--- src/rtl/counter_pkg.sv ---
// Shared constants and FSM encoding for the nibble-serial adder.
// Provides the slice width and the IDLE/RUN/DONE state type.
package counter_pkg;

  localparam int NIB_W = 4;

  typedef enum logic [1:0] {
    ST_IDLE = 2'd0,
    ST_RUN  = 2'd1,
    ST_DONE = 2'd2
  } state_t;

endpackage

--- src/rtl/nibble_add4.sv ---
// Combinational 4-bit ripple adder slice.
// Ports: a, b (4b), cin in; s (4b), cout out.
module nibble_add4
  import counter_pkg::*;
(
  input  logic [NIB_W-1:0] a,
  input  logic [NIB_W-1:0] b,
  input  logic             cin,
  output logic [NIB_W-1:0] s,
  output logic             cout
);

  logic [NIB_W:0] t;

  assign t    = {1'b0, a} + {1'b0, b} + {{NIB_W{1'b0}}, cin};
  assign s    = t[NIB_W-1:0];
  assign cout = t[NIB_W];

endmodule

--- src/rtl/nibble_serial_adder.sv ---
// Multi-word adder: WIDTH-bit operands summed one nibble per clock
// through a single 4-bit slice, LS nibble first, result on valid/ready.
// Ports: clk, rst_n; in_valid/in_ready, in_a, in_b, in_cin;
//        out_valid/out_ready, out_sum, out_cout, out_ovf; busy.
module nibble_serial_adder
  import counter_pkg::*;
#(
  parameter int WIDTH = 16
) (
  input  logic             clk,
  input  logic             rst_n,
  input  logic             in_valid,
  output logic             in_ready,
  input  logic [WIDTH-1:0] in_a,
  input  logic [WIDTH-1:0] in_b,
  input  logic             in_cin,
  output logic             out_valid,
  input  logic             out_ready,
  output logic [WIDTH-1:0] out_sum,
  output logic             out_cout,
  output logic             out_ovf,
  output logic             busy
);

  localparam int NIB   = WIDTH / NIB_W;
  localparam int IDX_W = (NIB > 1) ? $clog2(NIB) : 1;
  localparam logic [IDX_W-1:0] LAST = IDX_W'(NIB - 1);

  state_t           state_q, state_d;
  logic [IDX_W-1:0] idx_q, idx_d;
  logic             carry_q, carry_d;
  logic [WIDTH-1:0] a_q, a_d;
  logic [WIDTH-1:0] b_q, b_d;
  logic [WIDTH-1:0] sum_q, sum_d;
  logic             cout_q, cout_d;
  logic             ovf_q, ovf_d;

  logic [NIB_W-1:0] a_nib, b_nib, s_nib;
  logic             c_nib;

  assign a_nib = a_q[idx_q*NIB_W +: NIB_W];
  assign b_nib = b_q[idx_q*NIB_W +: NIB_W];

  nibble_add4 u_add4 (
    .a    (a_nib),
    .b    (b_nib),
    .cin  (carry_q),
    .s    (s_nib),
    .cout (c_nib)
  );

  always_comb begin
    state_d = state_q;
    idx_d   = idx_q;
    carry_d = carry_q;
    a_d     = a_q;
    b_d     = b_q;
    sum_d   = sum_q;
    cout_d  = cout_q;
    ovf_d   = ovf_q;
    unique case (state_q)
      ST_IDLE: begin
        if (in_valid) begin
          a_d     = in_a;
          b_d     = in_b;
          carry_d = in_cin;
          idx_d   = '0;
          state_d = ST_RUN;
        end
      end
      ST_RUN: begin
        sum_d[idx_q*NIB_W +: NIB_W] = s_nib;
        carry_d = c_nib;
        idx_d   = idx_q + IDX_W'(1);
        if (idx_q == LAST) begin
          idx_d   = '0;
          cout_d  = c_nib;
          // slice sum MSB is the result MSB on the last nibble
          ovf_d   = (a_q[WIDTH-1] == b_q[WIDTH-1]) &&
                    (s_nib[NIB_W-1] != a_q[WIDTH-1]);
          state_d = ST_DONE;
        end
      end
      ST_DONE: begin
        if (out_ready) state_d = ST_IDLE;
      end
      default: state_d = ST_IDLE;
    endcase
  end

  always_ff @(posedge clk or negedge rst_n) begin
    if (!rst_n) begin
      state_q <= ST_IDLE;
      idx_q   <= '0;
      carry_q <= 1'b0;
      a_q     <= '0;
      b_q     <= '0;
      sum_q   <= '0;
      cout_q  <= 1'b0;
      ovf_q   <= 1'b0;
    end else begin
      state_q <= state_d;
      idx_q   <= idx_d;
      carry_q <= carry_d;
      a_q     <= a_d;
      b_q     <= b_d;
      sum_q   <= sum_d;
      cout_q  <= cout_d;
      ovf_q   <= ovf_d;
    end
  end

  assign in_ready  = (state_q == ST_IDLE);
  assign out_valid = (state_q == ST_DONE);
  assign busy      = (state_q == ST_RUN) || (state_q == ST_DONE);
  assign out_sum   = sum_q;
  assign out_cout  = cout_q;
  assign out_ovf   = ovf_q;

endmodule
--- config.mk ---
export PLATFORM = asap7
export DESIGN_NAME = nibble_serial_adder
export DESIGN_NICKNAME = d
export VERILOG_FILES = /design/src/rtl/counter_pkg.sv /design/src/rtl/nibble_add4.sv /design/src/rtl/nibble_serial_adder.sv
export SDC_FILE = /design/constraint.sdc
export NUM_CORES = 1
export LEC_CHECK = 0
export BUFFER_PORTS_ARGS = -buffer_cell BUFx2_ASAP7_75t_R
export CELL_PAD_IN_SITES_DETAIL_PLACEMENT = 0
export CELL_PAD_IN_SITES_GLOBAL_PLACEMENT = 2
export CORE_UTILIZATION = 34
export CORNER = WC
export CTS_CLUSTER_SIZE = 24
export DETAILED_ROUTE_END_ITERATION = 8
export PLACE_DENSITY_LB_ADDON = 0.1
export SETUP_SLACK_MARGIN = 20.0
export SYNTH_ARGS = -nofsm -noshare
export SYNTH_HDL_FRONTEND = slang
export SYNTH_HIERARCHICAL = 1
export SYNTH_MINIMUM_KEEP_SIZE = 0
export SYNTH_SLANG_ARGS = --single-unit
export TNS_END_PERCENT = 10
--- constraint.sdc ---
# times in ps, capacitances in fF
create_clock -name clk -period 640 [get_ports clk]
set_input_delay 128 -clock clk [delete_from_list [all_inputs] [get_ports clk]]
set_output_delay 128 -clock clk [all_outputs]
set_load 5 [all_outputs]
; Yosys cells after proc, flatten, opt, wreduce, memory -nomap -nowiden
; Cells that the tools add are included.
[word_totals]
ff_bits = 55
out_inout_bits = 21
elab_cells = 42
[classes]
n_addsub = 4
eq_ne = 8
shift = 4
muxes = 10
n_reduce_logical = 8
[ops]
columns = operator, n
row1 = 4-bit negation with 34-bit output, 1
row2 = 4-bit by 34-bit variable shift with 16-bit output (first input constant), 1
row3 = 4-bit by 34-bit variable part select with 16-bit output, 1
row4 = 16-bit by 5-bit variable part select with 4-bit output, 2
row5 = 16-bit bitwise mux, 1
row6 = 2-bit two-way mux, 5
row7 = 2-bit one-hot mux with 3 select lines, 1
row8 = 2-bit AND reduction, 3
row9 = 4-bit by 4-bit adder with 5-bit output, 1
row10 = 5-bit by 1-bit adder with 5-bit output, 1
row11 = 2-bit equality test (second input constant), 2
row12 = 2-bit != test (second input constant), 2
row13 = 2-bit one-hot mux with 2 select lines, 1
row14 = 3-bit AND reduction, 1
row15 = 2-bit by 1-bit adder with 2-bit output (second input constant), 1
row16 = 2-bit by 1-bit equality test with 1-bit output (second input constant), 1
row17 = 2-bit zero test, 1
row18 = 2-bit by 1-bit != test with 1-bit output (second input constant), 1
row19 = 1-bit one-hot mux with 2 select lines, 1
row20 = 2-bit nonzero test, 1
row21 = 1-bit equality test, 1
row22 = 1-bit logical AND, 1
row23 = 1-bit logical OR, 1
row24 = 1-bit two-way mux, 1
row25 = 1-bit != test, 1

; Depth between registers and ports, before layout
; Gate-level depths: netlist of run 1.
[depth]
depth_word = 5
ltp_mapped = 14
ltp_nobuf = 12

; By module
; Netlist of run 1, hierarchy kept.
[by_module_without_submodules]
columns = module, instances, cells_each, area_each_um2, seq_area_each_um2
row1 = nibble_serial_adder, 1, 281, 40.022, 20.849
row2 = nibble_add4, 1, 14, 1.793, 0.000

; Worst setup path after synthesis of run 1
; No wires, ideal clock.
[synth_timing]
path_type = register -> register
from = reg idx_q[1]
to = reg ovf_q (netlist: out_ovf)
setup_ps = 33.8
arrival_ps = 607.8
required_ps = 606.2
path_slack_ps = -1.5
stages_incl_launch_ff = 15
cell_sequence = DFFASRHQNx1 -> BUFx3 -> BUFx3 -> NAND2x1 -> OA211x2 -> AO21x1 -> FAx1 -> INVx3 -> MAJx2 -> MAJx2 -> XNOR2x1 -> OR3x1 -> INVx1 -> OR3x1 -> AND2x2
[synth_via]
elab_chain_cells = 5
elab_cells_between_ends = 8
[synth_lines]
columns = item, line_no
row1 = start: declaration, nibble_serial_adder.sv:30  ; logic [IDX_W-1:0] idx_q, idx_d;
row2 = start signal: assignment, nibble_serial_adder.sv:103  ; idx_q <= idx_d;
row3 = 16-bit by 5-bit variable part select with 4-bit output, nibble_serial_adder.sv:41  ; assign a_nib = a_q[idx_q*NIB_W +: NIB_W];
row4 = net a_nib[0], nibble_serial_adder.sv:38  ; logic [NIB_W-1:0] a_nib, b_nib, s_nib;
row5 = 4-bit by 4-bit adder with 5-bit output, nibble_add4.sv:15  ; assign t = {1'b0, a} + {1'b0, b} + {{NIB_W{1'b0}}, cin};
row6 = 5-bit by 1-bit adder with 5-bit output, nibble_add4.sv:15
row7 = net s_nib[3], nibble_serial_adder.sv:38
row8 = 1-bit != test, nibble_serial_adder.sv:80  ; (s_nib[NIB_W-1] != a_q[WIDTH-1]);
row9 = 1-bit logical AND, nibble_serial_adder.sv:79  ; ovf_d = (a_q[WIDTH-1] == b_q[WIDTH-1]) &&
row10 = end signal: assignment, nibble_serial_adder.sv:109  ; ovf_q <= ovf_d;
row11 = end: declaration, nibble_serial_adder.sv:36  ; logic ovf_q, ovf_d;
; The timed path passes the listed nets, and every way through them passes these cells.
; A chain may end at the register's enable or synchronous reset.

; Final worst setup path of run 1
; Ends and elaborated chain as after synthesis.

==> results.md, run 1 <==
Logic synthesis:
- After synthesis the cells add up to 41.82 µm².
- The combinational family with the most area after synthesis is compound AO/OA/AOI/OAI gates.
- The sequential-to-total area share from yosys stat is 49.86%.
- The synthesized netlist contains 30 unique library cells.
- The number of instances in the synthesized netlist is 295.
- The post-synthesis xor/xnor area fraction is 1.953%.
- The synthesized-area fraction occupied by ao, oa, aoi and oai cells is 18.24%.
- The arithmetic-cell share of the synthesized area counting full adders, half adders and majority gates is 2.232%.
- The mean area per synthesized cell is 0.1417 µm².
- Summing the areas of all and, or, nand and nor instances in the mapped netlist gives 17.96% of the synthesized area.
- In this run, synthesis produced a sequential element count of 55.
- The number of synthesis warnings is 33.

Floorplan:
- The die covers 171.3 µm².
- The count of boundary I/O pins is 58.
- The vertical extent of the die is 13.09 µm.
- The die is 13.09 µm wide.
- For this configuration, the core starts out at a cell density of 35.15%.
- The area of the core region is 119.0 µm².
- In this run the core area contains 40 standard-cell rows.

Timing:
- The clock tree skew after final layout is 7.040 ps.
- The minimum clock period is 596.4 ps.
- The total count of hold-check failures in the final report was 0.
- The actual transition at the worst max-transition pin is 209.8 ps.
- The setup TNS is 0 ps.
- On the final layout, the worst hold slack is 63.67 ps.
- Setup repair after global routing left no endpoint under its margin.
- Derived from the worst setup path, the maximum achievable clock frequency is 1677 MHz.
- The total of endpoints with negative setup slack in the final report is 0.
- The share of the clock period used by the worst path is 93.19%.
- The worst slew margin relative to its limit is 34.43%.
- The number of slew-limit violations in the final report is 0.

Clock tree:
- The clock network latency to the later pin of the worst-skew pair is 87 ps.
- The clock-pin slew on the worst setup and hold paths is 45 ps.
- Once the clock tree was built, the resizer swapped 0 gates to a different size.
- The largest buffer count on any clock path is 2.
- The number of buffers created by CTS is 5.
- After clock tree synthesis, the flow added hold-fix buffers numbering 0.
- TritonCTS built the clock tree.
- Post-CTS timing repair inserted 0 buffers for setup.
- In this run the clock root is driven by a BUFx4_ASAP7_75t_R.
- CTS saw 55 sinks.
- The maximum level of the CTS H-tree is 2.

Detailed routing:
- The number of antenna-violating nets in the routed design is 0.
- For this block, the routed nets add up to 767 µm of wire.
- The DRC violation count after routing is 0.
- The number of design-rule violations left by the first detailed-router iteration is 82.
- Using the TritonRoute via totals, the vias-per-cell ratio works out to 5.502.
- The count of vias placed by the detailed router is 2663.
- After detailed routing, the average wire length per cell comes to 1.585 µm.
- For this run, the detailed router's first-pass iteration total came to 2.

Finish:
- The repair_antennas step left the layout with diodes totalling 0.
- The final non-filler cell area is 50.39 µm².
- The total number of nets in the final design is 442.
- The layout cell share with drive strength beyond 1 is 28.71%.
- The layout overhead on the synthesized area is 20.50%.

Pwr:
- After layout, the design draws a total of 543.3 µW.
- The power per standard cell area is 10780 nW/µm².
- The worst IR drop on VDD is 0.004332 V.
- The leakage power is 0.4183 µW.

Worst setup path:
- Tracing the worst setup path back leads to its startpoint at idx_q[1].
- In this run the critical register-to-register path is launched from idx_q[1].
- At the worst endpoint, the required time is 699 ps.
- The maximum fanout along the worst path is 5.
- The delay of the slowest critical-path stage is 100 ps.
- The largest individual stage delay along the critical path comes from the cell DFFASRHQNx1_ASAP7_75t_R.
- The signal on the critical path passes through BUFx2 > NAND2x1 > OA211x2 > AO21x1 > FAx1 > INVx3 > MAJx2 > MAJx2 > XNOR2x1 > OR3x1 > INVx1 > OR3x1 > AND2x2.
- The worst setup path is launched from a flip-flop.
- The endpoint arrival time on the critical path is 656 ps.
- STA classifies the critical path endpoint as a flip-flop.
- The critical path is of the reg -> reg type.

Placed design:
- The global placement routability congestion is 0.5512.
- The quantity of I/O buffers inserted on ports is 57.
- After legalization and detailed placement, the total HPWL measured 575.7 µm.
- The cell area after placement is 49.43 µm².

Global routing:
- The number of global-route vias before repair was 2634.
- The first global-routing pass estimated 1246 µm of wire.
- The maximum number of pins on one net before global-route repair is 65.
- The sum of overflow across all layers after global routing is 0.
- The global-route usage over all layers is 5.768%.

Hold path:
- The min-delay analysis places its worst path in the category in -> reg.
- The launch point of the worst hold path is in_a[3].

Status:
- The flow ran to the end, and the final reports show no timing, DRC or antenna violations.

Flow run:
- Max-cap violations in this run came to 0.
-- synth_stat cells, drive strengths merged --
library cell | count | share of area (%)
OAI22 | 1 | 0.35
OA21 | 16 | 3.9
XOR2 | 2 | 0.77
AO221 | 1 | 0.38
FA | 2 | 0.98
DFFASRHQN | 55 | 50
INV | 44 | 4.8
OR4 | 2 | 0.52
AND4 | 1 | 0.28
BUF | 19 | 4.8
OR3 | 5 | 1.0
NAND2 | 24 | 5.0
AND3 | 4 | 0.84
OR2 | 1 | 0.21
AND2 | 4 | 0.84
OA211 | 8 | 2.2
TIEHI | 1 | 0.10
AO21 | 53 | 11
MAJ | 4 | 1.3
AOI21 | 1 | 0.28
XNOR2 | 3 | 1.2
NOR2 | 44 | 9.2
-- registers in the layout (all words and copies together) (netlist names) --
register and flops:
a_q 16, b_q 16, carry_q 1, idx_q 2, out_cout 1, out_ovf 1
out_sum 16, state_q 2
-- final timing paths --
path | endpoint | slack [ps] | depth (start not counted)
setup / recovery | out_ovf | 44 | 13
hold / removal | a_q[3] | 64 | 2
setup reg to reg | out_ovf | 44 | 13
hold reg to reg | out_sum[13] | 102 | 2
max in group asynchronous | out_ovf | 428 | 2
min in group asynchronous | a_q[2] | 64 | 1
-- metrics by stage --
step	setup WS, ps	cells	utilization, %
floorplan	20.09	349	-
global placement	54.87	476	41.54
detailed placement	50.32	476	41.54
CTS	43.61	484	42.35
global route	27.92	484	42.35
finish	43.56	484	42.35
-- where the power goes --
part / internal [µW] / switching [µW]
Clock: 20.9 / 24.5
Sequential: 140 / 33.9
Combinational: 157 / 167
-- cells in the final DEF (no fill, tap or decap) --
cell,Yosys,final
NAND2x1_ASAP7_75t_R,24,24
OA211x2_ASAP7_75t_R,8,8
XOR2x2_ASAP7_75t_R,2,2
INVx5_ASAP7_75t_R,1,1
BUFx3_ASAP7_75t_R,8,1
BUFx4_ASAP7_75t_R,0,5
OR4x2_ASAP7_75t_R,1,1
TIEHIx1_ASAP7_75t_R,1,55
AOI21x1_ASAP7_75t_R,1,1
BUFx5_ASAP7_75t_R,1,1
BUFx10_ASAP7_75t_R,0,1
DFFASRHQNx1_ASAP7_75t_R,55,55
AO221x2_ASAP7_75t_R,1,1
INVx1_ASAP7_75t_R,42,42
BUFx8_ASAP7_75t_R,0,1
AND2x2_ASAP7_75t_R,4,4
INVx3_ASAP7_75t_R,1,2
BUFx6f_ASAP7_75t_R,4,1
AO21x1_ASAP7_75t_R,53,53
XNOR2x2_ASAP7_75t_R,2,2
AND4x2_ASAP7_75t_R,1,1
OR3x1_ASAP7_75t_R,5,5
OAI22x1_ASAP7_75t_R,1,1
MAJx2_ASAP7_75t_R,4,4
XNOR2x1_ASAP7_75t_R,1,1
OR4x1_ASAP7_75t_R,1,1
OA21x2_ASAP7_75t_R,16,16
FAx1_ASAP7_75t_R,2,2
BUFx2_ASAP7_75t_R,5,63
NOR2x1_ASAP7_75t_R,44,44
OR2x2_ASAP7_75t_R,1,1
AND3x1_ASAP7_75t_R,4,4
-- worst max-delay path, delay by kind of cell (launching register included) --
| family | cells | cell delay [ps] |
|---|---|---|
| adder cells (fa/ha/maj) | 3 | 139 |
| AND/OR/NAND/NOR | 4 | 113 |
| buffers and inverters | 3 | 83 |
| XOR/XNOR | 1 | 38 |
| flip-flops | 1 | 100 |
| AO/OA/AOI/OAI | 2 | 95 |
-- per-layer routing --
metal	routed length [µm]	vias up	global-route usage, %
M1	-	1087	-
M2	308	1436	13.06
M3	372	104	11.24
M4	53	36	2.085
M5	32	0	2.055
M6	0	0	0
M7	0	-	0
-- cell families (layout without fill, tap and decap cells) --
family / count (synthesis) / count (layout)
AO/OA/AOI/OAI: 80 / 80
XOR/XNOR: 5 / 5
adder cells (fa/ha/maj): 6 / 6
buffers and inverters: 63 / 118
flip-flops: 55 / 55
other: 1 / 55
AND/OR/NAND/NOR: 85 / 85
-- area by class of cell --
type | count | area (µm²)
Fill cell | 667 | 68.58
Clock buffer | 7 | 0.8894
Inverter | 44 | 2.012
Tie cell | 55 | 2.406
Tap cell | 80 | 2.333
Timing Repair Buffer | 66 | 4.943
Clock inverter | 1 | 0.07290
Sequential cell | 55 | 20.85
Multi-Input combinational cell | 176 | 16.88
(Power assumes the default switching activity.)
==> run 2, diff against run 1 <==
Settings changed: SYNTH_HIERARCHICAL 1 to unset, SYNTH_MINIMUM_KEEP_SIZE 0 to unset, TNS_END_PERCENT 10 to unset.
==> run 2 against run 1 <==
  * Total power is 4.2% higher
  * Die area is 4.8% higher
  * Combinational power is 6% higher
  * Clock skew is 0.28 ps lower
  * Highest routed layer unchanged
  * Worst hold slack worse by 0.62 ps
  * Synthesized area is 5.7% higher
==> results.md, run 2 <==
Detailed routing:
- The per-cell routed wire length came to 1.703 µm (+7.5%).
- The highest metal layer carrying signal wires in the routed design is M5.
- The routed via count divided by cell count came to 5.869 (+6.7%).
- The total M3 wirelength after detailed routing is 389 µm (+4.6%).
- The DRC violation count after routing came to 0 (unchanged).
- The routed length on M4 is 53 µm (unchanged).
- The number of design-rule violations left by the first detailed-router iteration is 77 (-6.1%).
- The wire length the detailed router placed on M2 was 358 µm (+16%).
- The number of iterations in the first detailed-routing pass is 3 (+1).
- The number of antenna-violating nets in the routed design is 0 (unchanged).
- The total length of routed wires is 831 µm (+8.3%).
- The count of vias placed by the detailed router is 2864 (+7.5%).

Hold path:
- For hold timing, the worst endpoint is b_q[9].
- The worst hold path belongs to the class in -> reg.
- The worst hold path cell count came to 2 (unchanged).
- The launch point of the worst hold path is in_b[9].

Placed design:
- The global placement routability congestion is 0.5387 (-2.3%).
- The quantity of I/O buffers inserted on ports is 57 (unchanged).
- The post-placement setup slack is 57.86 ps (+7.542 ps).
- The placed wire-length estimate was 630.5 µm (+9.5%).

Worst setup path:
- STA classifies the critical path startpoint as a flip-flop.
- The dominant cell type by count on the critical path is OA21x2_ASAP7_75t_R.
- The endpoint arrival time on the critical path is 646 ps (-9 ps).
- On the critical path, the stage with the largest delay is an instance of DFFASRHQNx1_ASAP7_75t_R.
- The maximum fanout along the worst path is 17 (+12).
- The type of the worst setup path is reg -> reg.
- The path depth of the worst reg2reg path is 10 (-3).
- The worst reg-to-reg setup slack is 53 ps (+9 ps).
- The worst setup path is captured at a flip-flop.
- The reg-to-reg endpoint is out_sum[7].
- Walking the worst path, the cells encountered are INVx4 > AO21x1 > OR2x2 > OA21x2 > FAx1 > INVx1 > AOI21x1 > OR4x1 > AOI22x1 > OA21x2.
- The delay of the slowest critical-path stage came to 137 ps (+37 ps).
- The required time of the critical path is 699 ps (about the same).
- In this run the critical register-to-register path is launched from idx_q[1].

Timing:
- The highest clock rate came to 1704 MHz (+1.6%).
- The minimum clock period is 587.0 ps (-9.411 ps).
- The setup TNS came to 0 ps (unchanged).
- The total of endpoints with negative setup slack in the final report is 0 (unchanged).
- The total count of hold-check failures in the final report is 0 (unchanged).
- The post-layout worst setup margin came to 52.98 ps (+9.411 ps).
- Setup repair after global routing left no endpoint under its margin.
- The clock tree skew after final layout was 6.758 ps (-0.2822 ps).
- The share of the clock period used by the worst path came to 91.72% (-1.5 points).
- The number of slew-limit violations in the final report is 0 (unchanged).
- The actual transition at the worst max-transition pin was 258.3 ps (+48.45 ps).
- The worst slew margin relative to its limit is 19.29% (-15 points).

Global routing:
- The global-route usage over all layers is 5.925% (+0.16 points).
- The number of global-route vias before repair came to 2659 (+0.95%).
- The wire length of the first global-routing pass came to 1355 µm (+8.7%).
- The maximum number of pins on one net before global-route repair is 65 (unchanged).
- The sum of overflow across all layers after global routing came to 0 (unchanged).

Floorplan:
- The area of the core region is 125.5 µm² (+5.5%).
- The total number of placement rows is 41 (+2.5%).
- The area enclosed by the die boundary is 179.6 µm² (+4.8%).
- The count of boundary I/O pins was 58 (unchanged).
- The vertical extent of the die was 13.40 µm (+2.4%).
- The initial core utilization is 35.20% (+0.057 points).
- The die width was 13.40 µm (+2.4%).

Clock tree:
- The hold buffer count at cts came to 0 (unchanged).
- The maximum level of the CTS H-tree came to 2 (unchanged).
- The clock-pin slew on the worst setup and hold paths came to 46 ps (about the same).
- The clock network latency to the later pin of the worst-skew pair is 87 ps (about the same).
- The TritonCTS clock tree is built.
- The count of cells resized by post-cts repair was 0 (unchanged).
- The clock sink total was 55 (unchanged).
- The number of setup buffers added after CTS is 0 (unchanged).
- The number of buffers created by CTS is 5 (unchanged).
- The cell chosen for the clock root is BUFx4_ASAP7_75t_R.
- The largest buffer count on any clock path came to 2 (unchanged).

Finish:
- The most common cell after layout, fill and taps aside is BUFx2_ASAP7_75t_R.
- The total number of nets in the final design is 444 (+0.45%).
- The layout cell share with drive strength beyond 1 is 32.27% (+3.6 points).
- The number of antenna diodes is 0 (unchanged).
- Leaving out fill and tap cells, the most frequent cells in the layout are BUFx2_ASAP7_75t_R, DFFASRHQNx1_ASAP7_75t_R, TIEHIx1_ASAP7_75t_R.
- The area growth from synthesis to layout is 19.56%.

Logic synthesis:
- The number of synthesis warnings is 1 (-97%).
- The flop and latch count out of synthesis came to 55 (unchanged).
- Yosys attributes the largest share of cell area to DFFASRHQNx1_ASAP7_75t_R, AO21x1_ASAP7_75t_R, NOR2x1_ASAP7_75t_R.
- The dominant register cell in the synthesized netlist is DFFASRHQNx1_ASAP7_75t_R.
- The mean area per synthesized cell is 0.1468 µm² (+3.6%).
- The number of instances in the synthesized netlist came to 301 (+2.0%).
- The dominant cell by count in the synthesized netlist is DFFASRHQNx1_ASAP7_75t_R.
- The fraction of registers with async set/reset is 100.0% (unchanged).
- The cell area after synthesis was 44.19 µm² (+5.7%).
- Ranked by instance count, the synthesized netlist is headed by DFFASRHQNx1_ASAP7_75t_R, AO21x1_ASAP7_75t_R, NOR2x1_ASAP7_75t_R.
- The fraction of synthesized cell area taken by the top area cell type came to 47.18% (-2.7 points).
- The sequential-to-total area share from yosys stat is 47.18% (-2.7 points).
- The number of distinct library cell variants in the gate-level netlist after synthesis is 33 (+10%).
- The largest total area in the synthesized netlist belongs to DFFASRHQNx1_ASAP7_75t_R.

Pwr:
- The power per standard cell area is 10720 nW/µm² (-0.63%).
- The leakage power was 0.4305 µW (+2.9%).
- The worst IR drop on VDD is 0.002302 V (-47%).

Flow run:
- The count of max-cap constraint violations is 0 (unchanged).

Status:
- The run finished with clean final reports.
[run 2: area by class of cell]
cell class / instances / area, µm²
clock buffer: 7 / 0.9185
tap: 82 / 2.391
timing repair buffer: 62 / 4.578
fill: 673 / 72.70
tie: 55 / 2.406
inverter: 35 / 1.589
clock inverter: 1 / 0.1166
multi-input combinational: 191 / 19.99
sequential: 55 / 20.85
[run 2: routing by layer]
metal	track usage (%)	vias to the layer above
M1	-	1144
M2	13.69	1568
M3	11.39	120
M4	2.140	32
M5	1.933	0
M6	0	0
M7	0	-
[run 2: power breakdown]
group | leakage [µW] | switching, µW | internal, µW | total [µW]
Sequential | 0.133 | 36.2 | 140 | 176
Combinational | 0.279 | 180 | 162 | 342
Clock | 0.0189 | 25.8 | 22.4 | 48.2
Total | 0.431 | 242 | 324 | 566
[run 2: worst max-delay path by stage]
stage / endpoint / cells after the start / startpoint / slack (ps)
6_report: out_sum[7] / 10 / idx_q[1] / 53
3_3_place_gp: out_sum[7] / 10 / idx_q[1] / 63
4_1_cts: out_sum[7] / 10 / idx_q[1] / 49
3_5_place_dp: out_sum[7] / 10 / idx_q[1] / 58
2_1_floorplan: out_ovf / 13 / idx_q[1] / 42
5_1_grt: out_sum[7] / 10 / idx_q[1] / 30
[run 2: per-stage QoR]
| step | hold slack [ps] | total power [µW] | instance area, µm² | instances | util [%] |
|---|---|---|---|---|---|
| 2_1_floorplan | 99.75 | 477.6 | 46.55 | 355 | - |
| 3_3_place_gp | 102.0 | 522.5 | 51.80 | 480 | 41.27 |
| 3_5_place_dp | 103.1 | 523.7 | 51.80 | 480 | 41.27 |
| 4_1_cts | 59.85 | 571.3 | 52.84 | 488 | 42.09 |
| 5_1_grt | 55.94 | 593.2 | 52.84 | 488 | 42.09 |
| 6_report | 63.05 | 566.2 | 52.84 | 488 | 42.09 |
[run 2: worst max-delay path: cells and delay by family (launching register included)]
| family | cells | cell delay (ps) |
|---|---|---|
| AO/OA/AOI/OAI | 5 | 177 |
| flip-flops | 1 | 137 |
| buffers and inverters | 2 | 102 |
| AND/OR/NAND/NOR | 2 | 100 |
| adder cells (fa/ha/maj) | 1 | 41 |
[run 2: kinds of logic after synthesis]
family,count (synthesis),synth area share (%)
AND/OR/NAND/NOR,92,18.34
AO/OA/AOI/OAI,94,24.94
adder cells (fa/ha/maj),3,1.221
flip-flops,55,47.18
buffers and inverters,54,7.489
other,1,0.09898
XOR/XNOR,2,0.7258
==> run 3, diff against run 2 <==
Settings changed: CORE_UTILIZATION 34 to 38, REMOVE_ABC_BUFFERS set to 1.
Clock period 640 ps to 660 ps, I/O delays scaled along.
==> run 3 against run 2 <==
  * Sequential share of layout area up 0.30 points
  * Wire length down 7.1%
  * Critical path type unchanged
  * Register-to-register slack better by 12 ps
==> results.md, run 3 (synthesis results as in run 2) <==
Floorplan:
- The die width was 12.78 µm (-4.6%).
- The vertical extent of the die is 12.78 µm (-4.6%).
- The count of boundary I/O pins is 58 (unchanged).
- The initial core utilization is 39.05% (+3.9 points).
- The total number of placement rows is 39 (-4.9%).
- The area of the core region is 113.2 µm² (-9.9%).
- The area enclosed by the die boundary is 163.4 µm² (-9.0%).

Timing:
- The actual transition at the worst max-transition pin is 190.4 ps (-67.87 ps).
- The total of endpoints with negative setup slack in the final report is 0 (unchanged).
- The number of slew-limit violations in the final report is 0 (unchanged).
- The minimum clock period is 595.1 ps (+8.062 ps).
- The share of the clock period used by the worst path is 90.16% (-1.6 points).
- The highest clock rate is 1680 MHz (-1.4%).
- The setup TNS is 0 ps (unchanged).
- The clock tree skew after final layout is 5.654 ps (-1.104 ps).
- Setup repair after global routing left no endpoint under its margin.
- The final hold slack is 62.43 ps (-0.6254 ps).
- The total count of hold-check failures in the final report is 0 (unchanged).
- The post-layout worst setup margin is 64.91 ps (+11.94 ps).
- The worst slew margin relative to its limit came to 40.50% (+21 points).

Detailed routing:
- The DRC violation count after routing is 0 (unchanged).
- The number of antenna-violating nets in the routed design is 0 (unchanged).
- The number of iterations in the first detailed-routing pass is 3 (unchanged).
- The per-cell routed wire length came to 1.595 µm (-6.3%).
- The number of design-rule violations left by the first detailed-router iteration was 60 (-22%).
- The routed via count divided by cell count came to 5.884 (+0.26%).
- The total length of routed wires is 772 µm (-7.1%).
- The count of vias placed by the detailed router is 2848 (-0.56%).

Pwr:
- The leakage power is 0.4240 µW (-1.5%).
- The worst IR drop on VDD is 0.003229 V (+40%).
- The overall power of the completed layout is 537.2 µW (-5.1%).
- The power per standard cell area came to 10240 nW/µm² (-4.4%).

Finish:
- The top cell types in the final layout, fill and taps aside, are BUFx2_ASAP7_75t_R, DFFASRHQNx1_ASAP7_75t_R, TIEHIx1_ASAP7_75t_R.
- Relative to the synthesized area, the layout overhead comes to 18.67%.
- The most common cell after layout, fill and taps aside is BUFx2_ASAP7_75t_R.
- The number of antenna diodes came to 0 (unchanged).
- The layout cell share with drive strength beyond 1 is 32.27% (unchanged).
- The total number of nets in the final design is 446 (+0.45%).
- The final core utilization was 46.35% (+4.3 points).

Global routing:
- The maximum number of pins on one net before global-route repair is 65 (unchanged).
- The global-route usage over all layers is 6.022% (+0.096 points).
- The sum of overflow across all layers after global routing is 0 (unchanged).
- The number of global-route vias before repair is 2779 (+4.5%).
- The wire length of the first global-routing pass is 1302 µm (-3.9%).

Placed design:
- The quantity of I/O buffers inserted on ports is 57 (unchanged).
- The global placement routability congestion is 0.5237 (-2.8%).
- The post-placement setup slack is 55.33 ps (-2.528 ps).
- The placed wire-length estimate is 584.9 µm (-7.2%).

Clock tree:
- The count of cells resized by post-cts repair came to 0 (unchanged).
- The number of buffers created by CTS is 5 (unchanged).
- The number of setup buffers added after CTS was 0 (unchanged).
- CTS placed an instance of BUFx4_ASAP7_75t_R at the clock tree root.
- TritonCTS built the clock tree.
- The maximum level of the CTS H-tree came to 2 (unchanged).
- The clock network latency to the later pin of the worst-skew pair came to 84 ps (-3 ps).
- The largest buffer count on any clock path came to 2 (unchanged).
- The clock sink total is 55 (unchanged).
- The clock-pin slew on the worst setup and hold paths is 42 ps (-5 ps).
- The hold buffer count at cts is 0 (unchanged).

Status:
- The flow ran to the end, and the final reports show no timing, DRC or antenna violations.

Worst setup path:
- STA classifies the critical path endpoint as a flip-flop.
- The signal on the critical path passes through AND2x2 > AO21x1 > OR2x2 > OA21x2 > FAx1 > FAx1 > INVx1 > OA21x2.
- The slowest stage of the critical path is the DFFASRHQNx1_ASAP7_75t_R cell.
- The required time of the critical path came to 718 ps (+18 ps).
- The delay of the slowest critical-path stage is 142 ps (+6 ps).
- The maximum fanout along the worst path came to 8 (-9).
- The type of the worst setup path is reg -> reg.
- The endpoint arrival time on the critical path was 653 ps (+6 ps).
- STA classifies the critical path startpoint as a flip-flop.

Flow run:
- The count of max-cap constraint violations is 0 (unchanged).

Hold path:
- The path class of the tightest hold or removal check is in -> async.
[run 3: changes by cell type in the layout (fill, tap and decap cells not counted), sizes merged]
cell / delta
INV: -1
BUF: +1
[run 3: per-stage QoR]
stage | cell area, µm² | instances
finish | 52.44 | 484
global route | 52.44 | 484
CTS | 52.44 | 484
detailed placement | 51.86 | 478
global placement | 51.86 | 478
floorplan | 44.83 | 336
[run 3: path summary, 6_finish.rpt]
kind	startpoint	endpoint	slack (ps)	cells after the start
max	idx_q[1]	out_sum[9]	65	8
min	rst_n	b_q[0]	62	1
max reg2reg	idx_q[1]	out_sum[9]	65	8
min reg2reg	out_sum[4]	out_sum[4]	102	2
max in group asynchronous	rst_n	a_q[2]	444	2
min in group clk	in_b[12]	b_q[12]	71	2
[run 3: critical path, delay by kind of cell (launching register included)]
kind / cells / cell delay (ps)
fa+ha+maj: 2 / 189
buf+inv: 1 / 44
simple gates: 2 / 87
compound gates: 3 / 105
flops: 1 / 142
[run 3: metal layers]
layer,global-route usage [%],up-vias,routed length (µm)
M1,-,1146,-
M3,11.24,105,360
M4,2.332,32,50
M5,1.731,0,26
M7,0,-,0
M2,14.41,1565,334
M6,0,0,0
[run 3: layout make-up]
type / instances / area [µm²]
Inverter: 35 / 1.589
Clock buffer: 6 / 0.5832
Tie cell: 55 / 2.406
Sequential cell: 55 / 20.85
Fill cell: 631 / 60.71
Tap cell: 78 / 2.274
Timing Repair Buffer: 64 / 4.753
Multi-Input combinational cell: 191 / 19.99
[run 3: where the power goes]
group / internal [µW] / total, µW / switching (µW)
Clock: 12.0 / 33.6 / 21.6
Sequential: 135 / 170 / 34.5
Combinational: 160 / 334 / 174
Total: 307 / 537 / 230
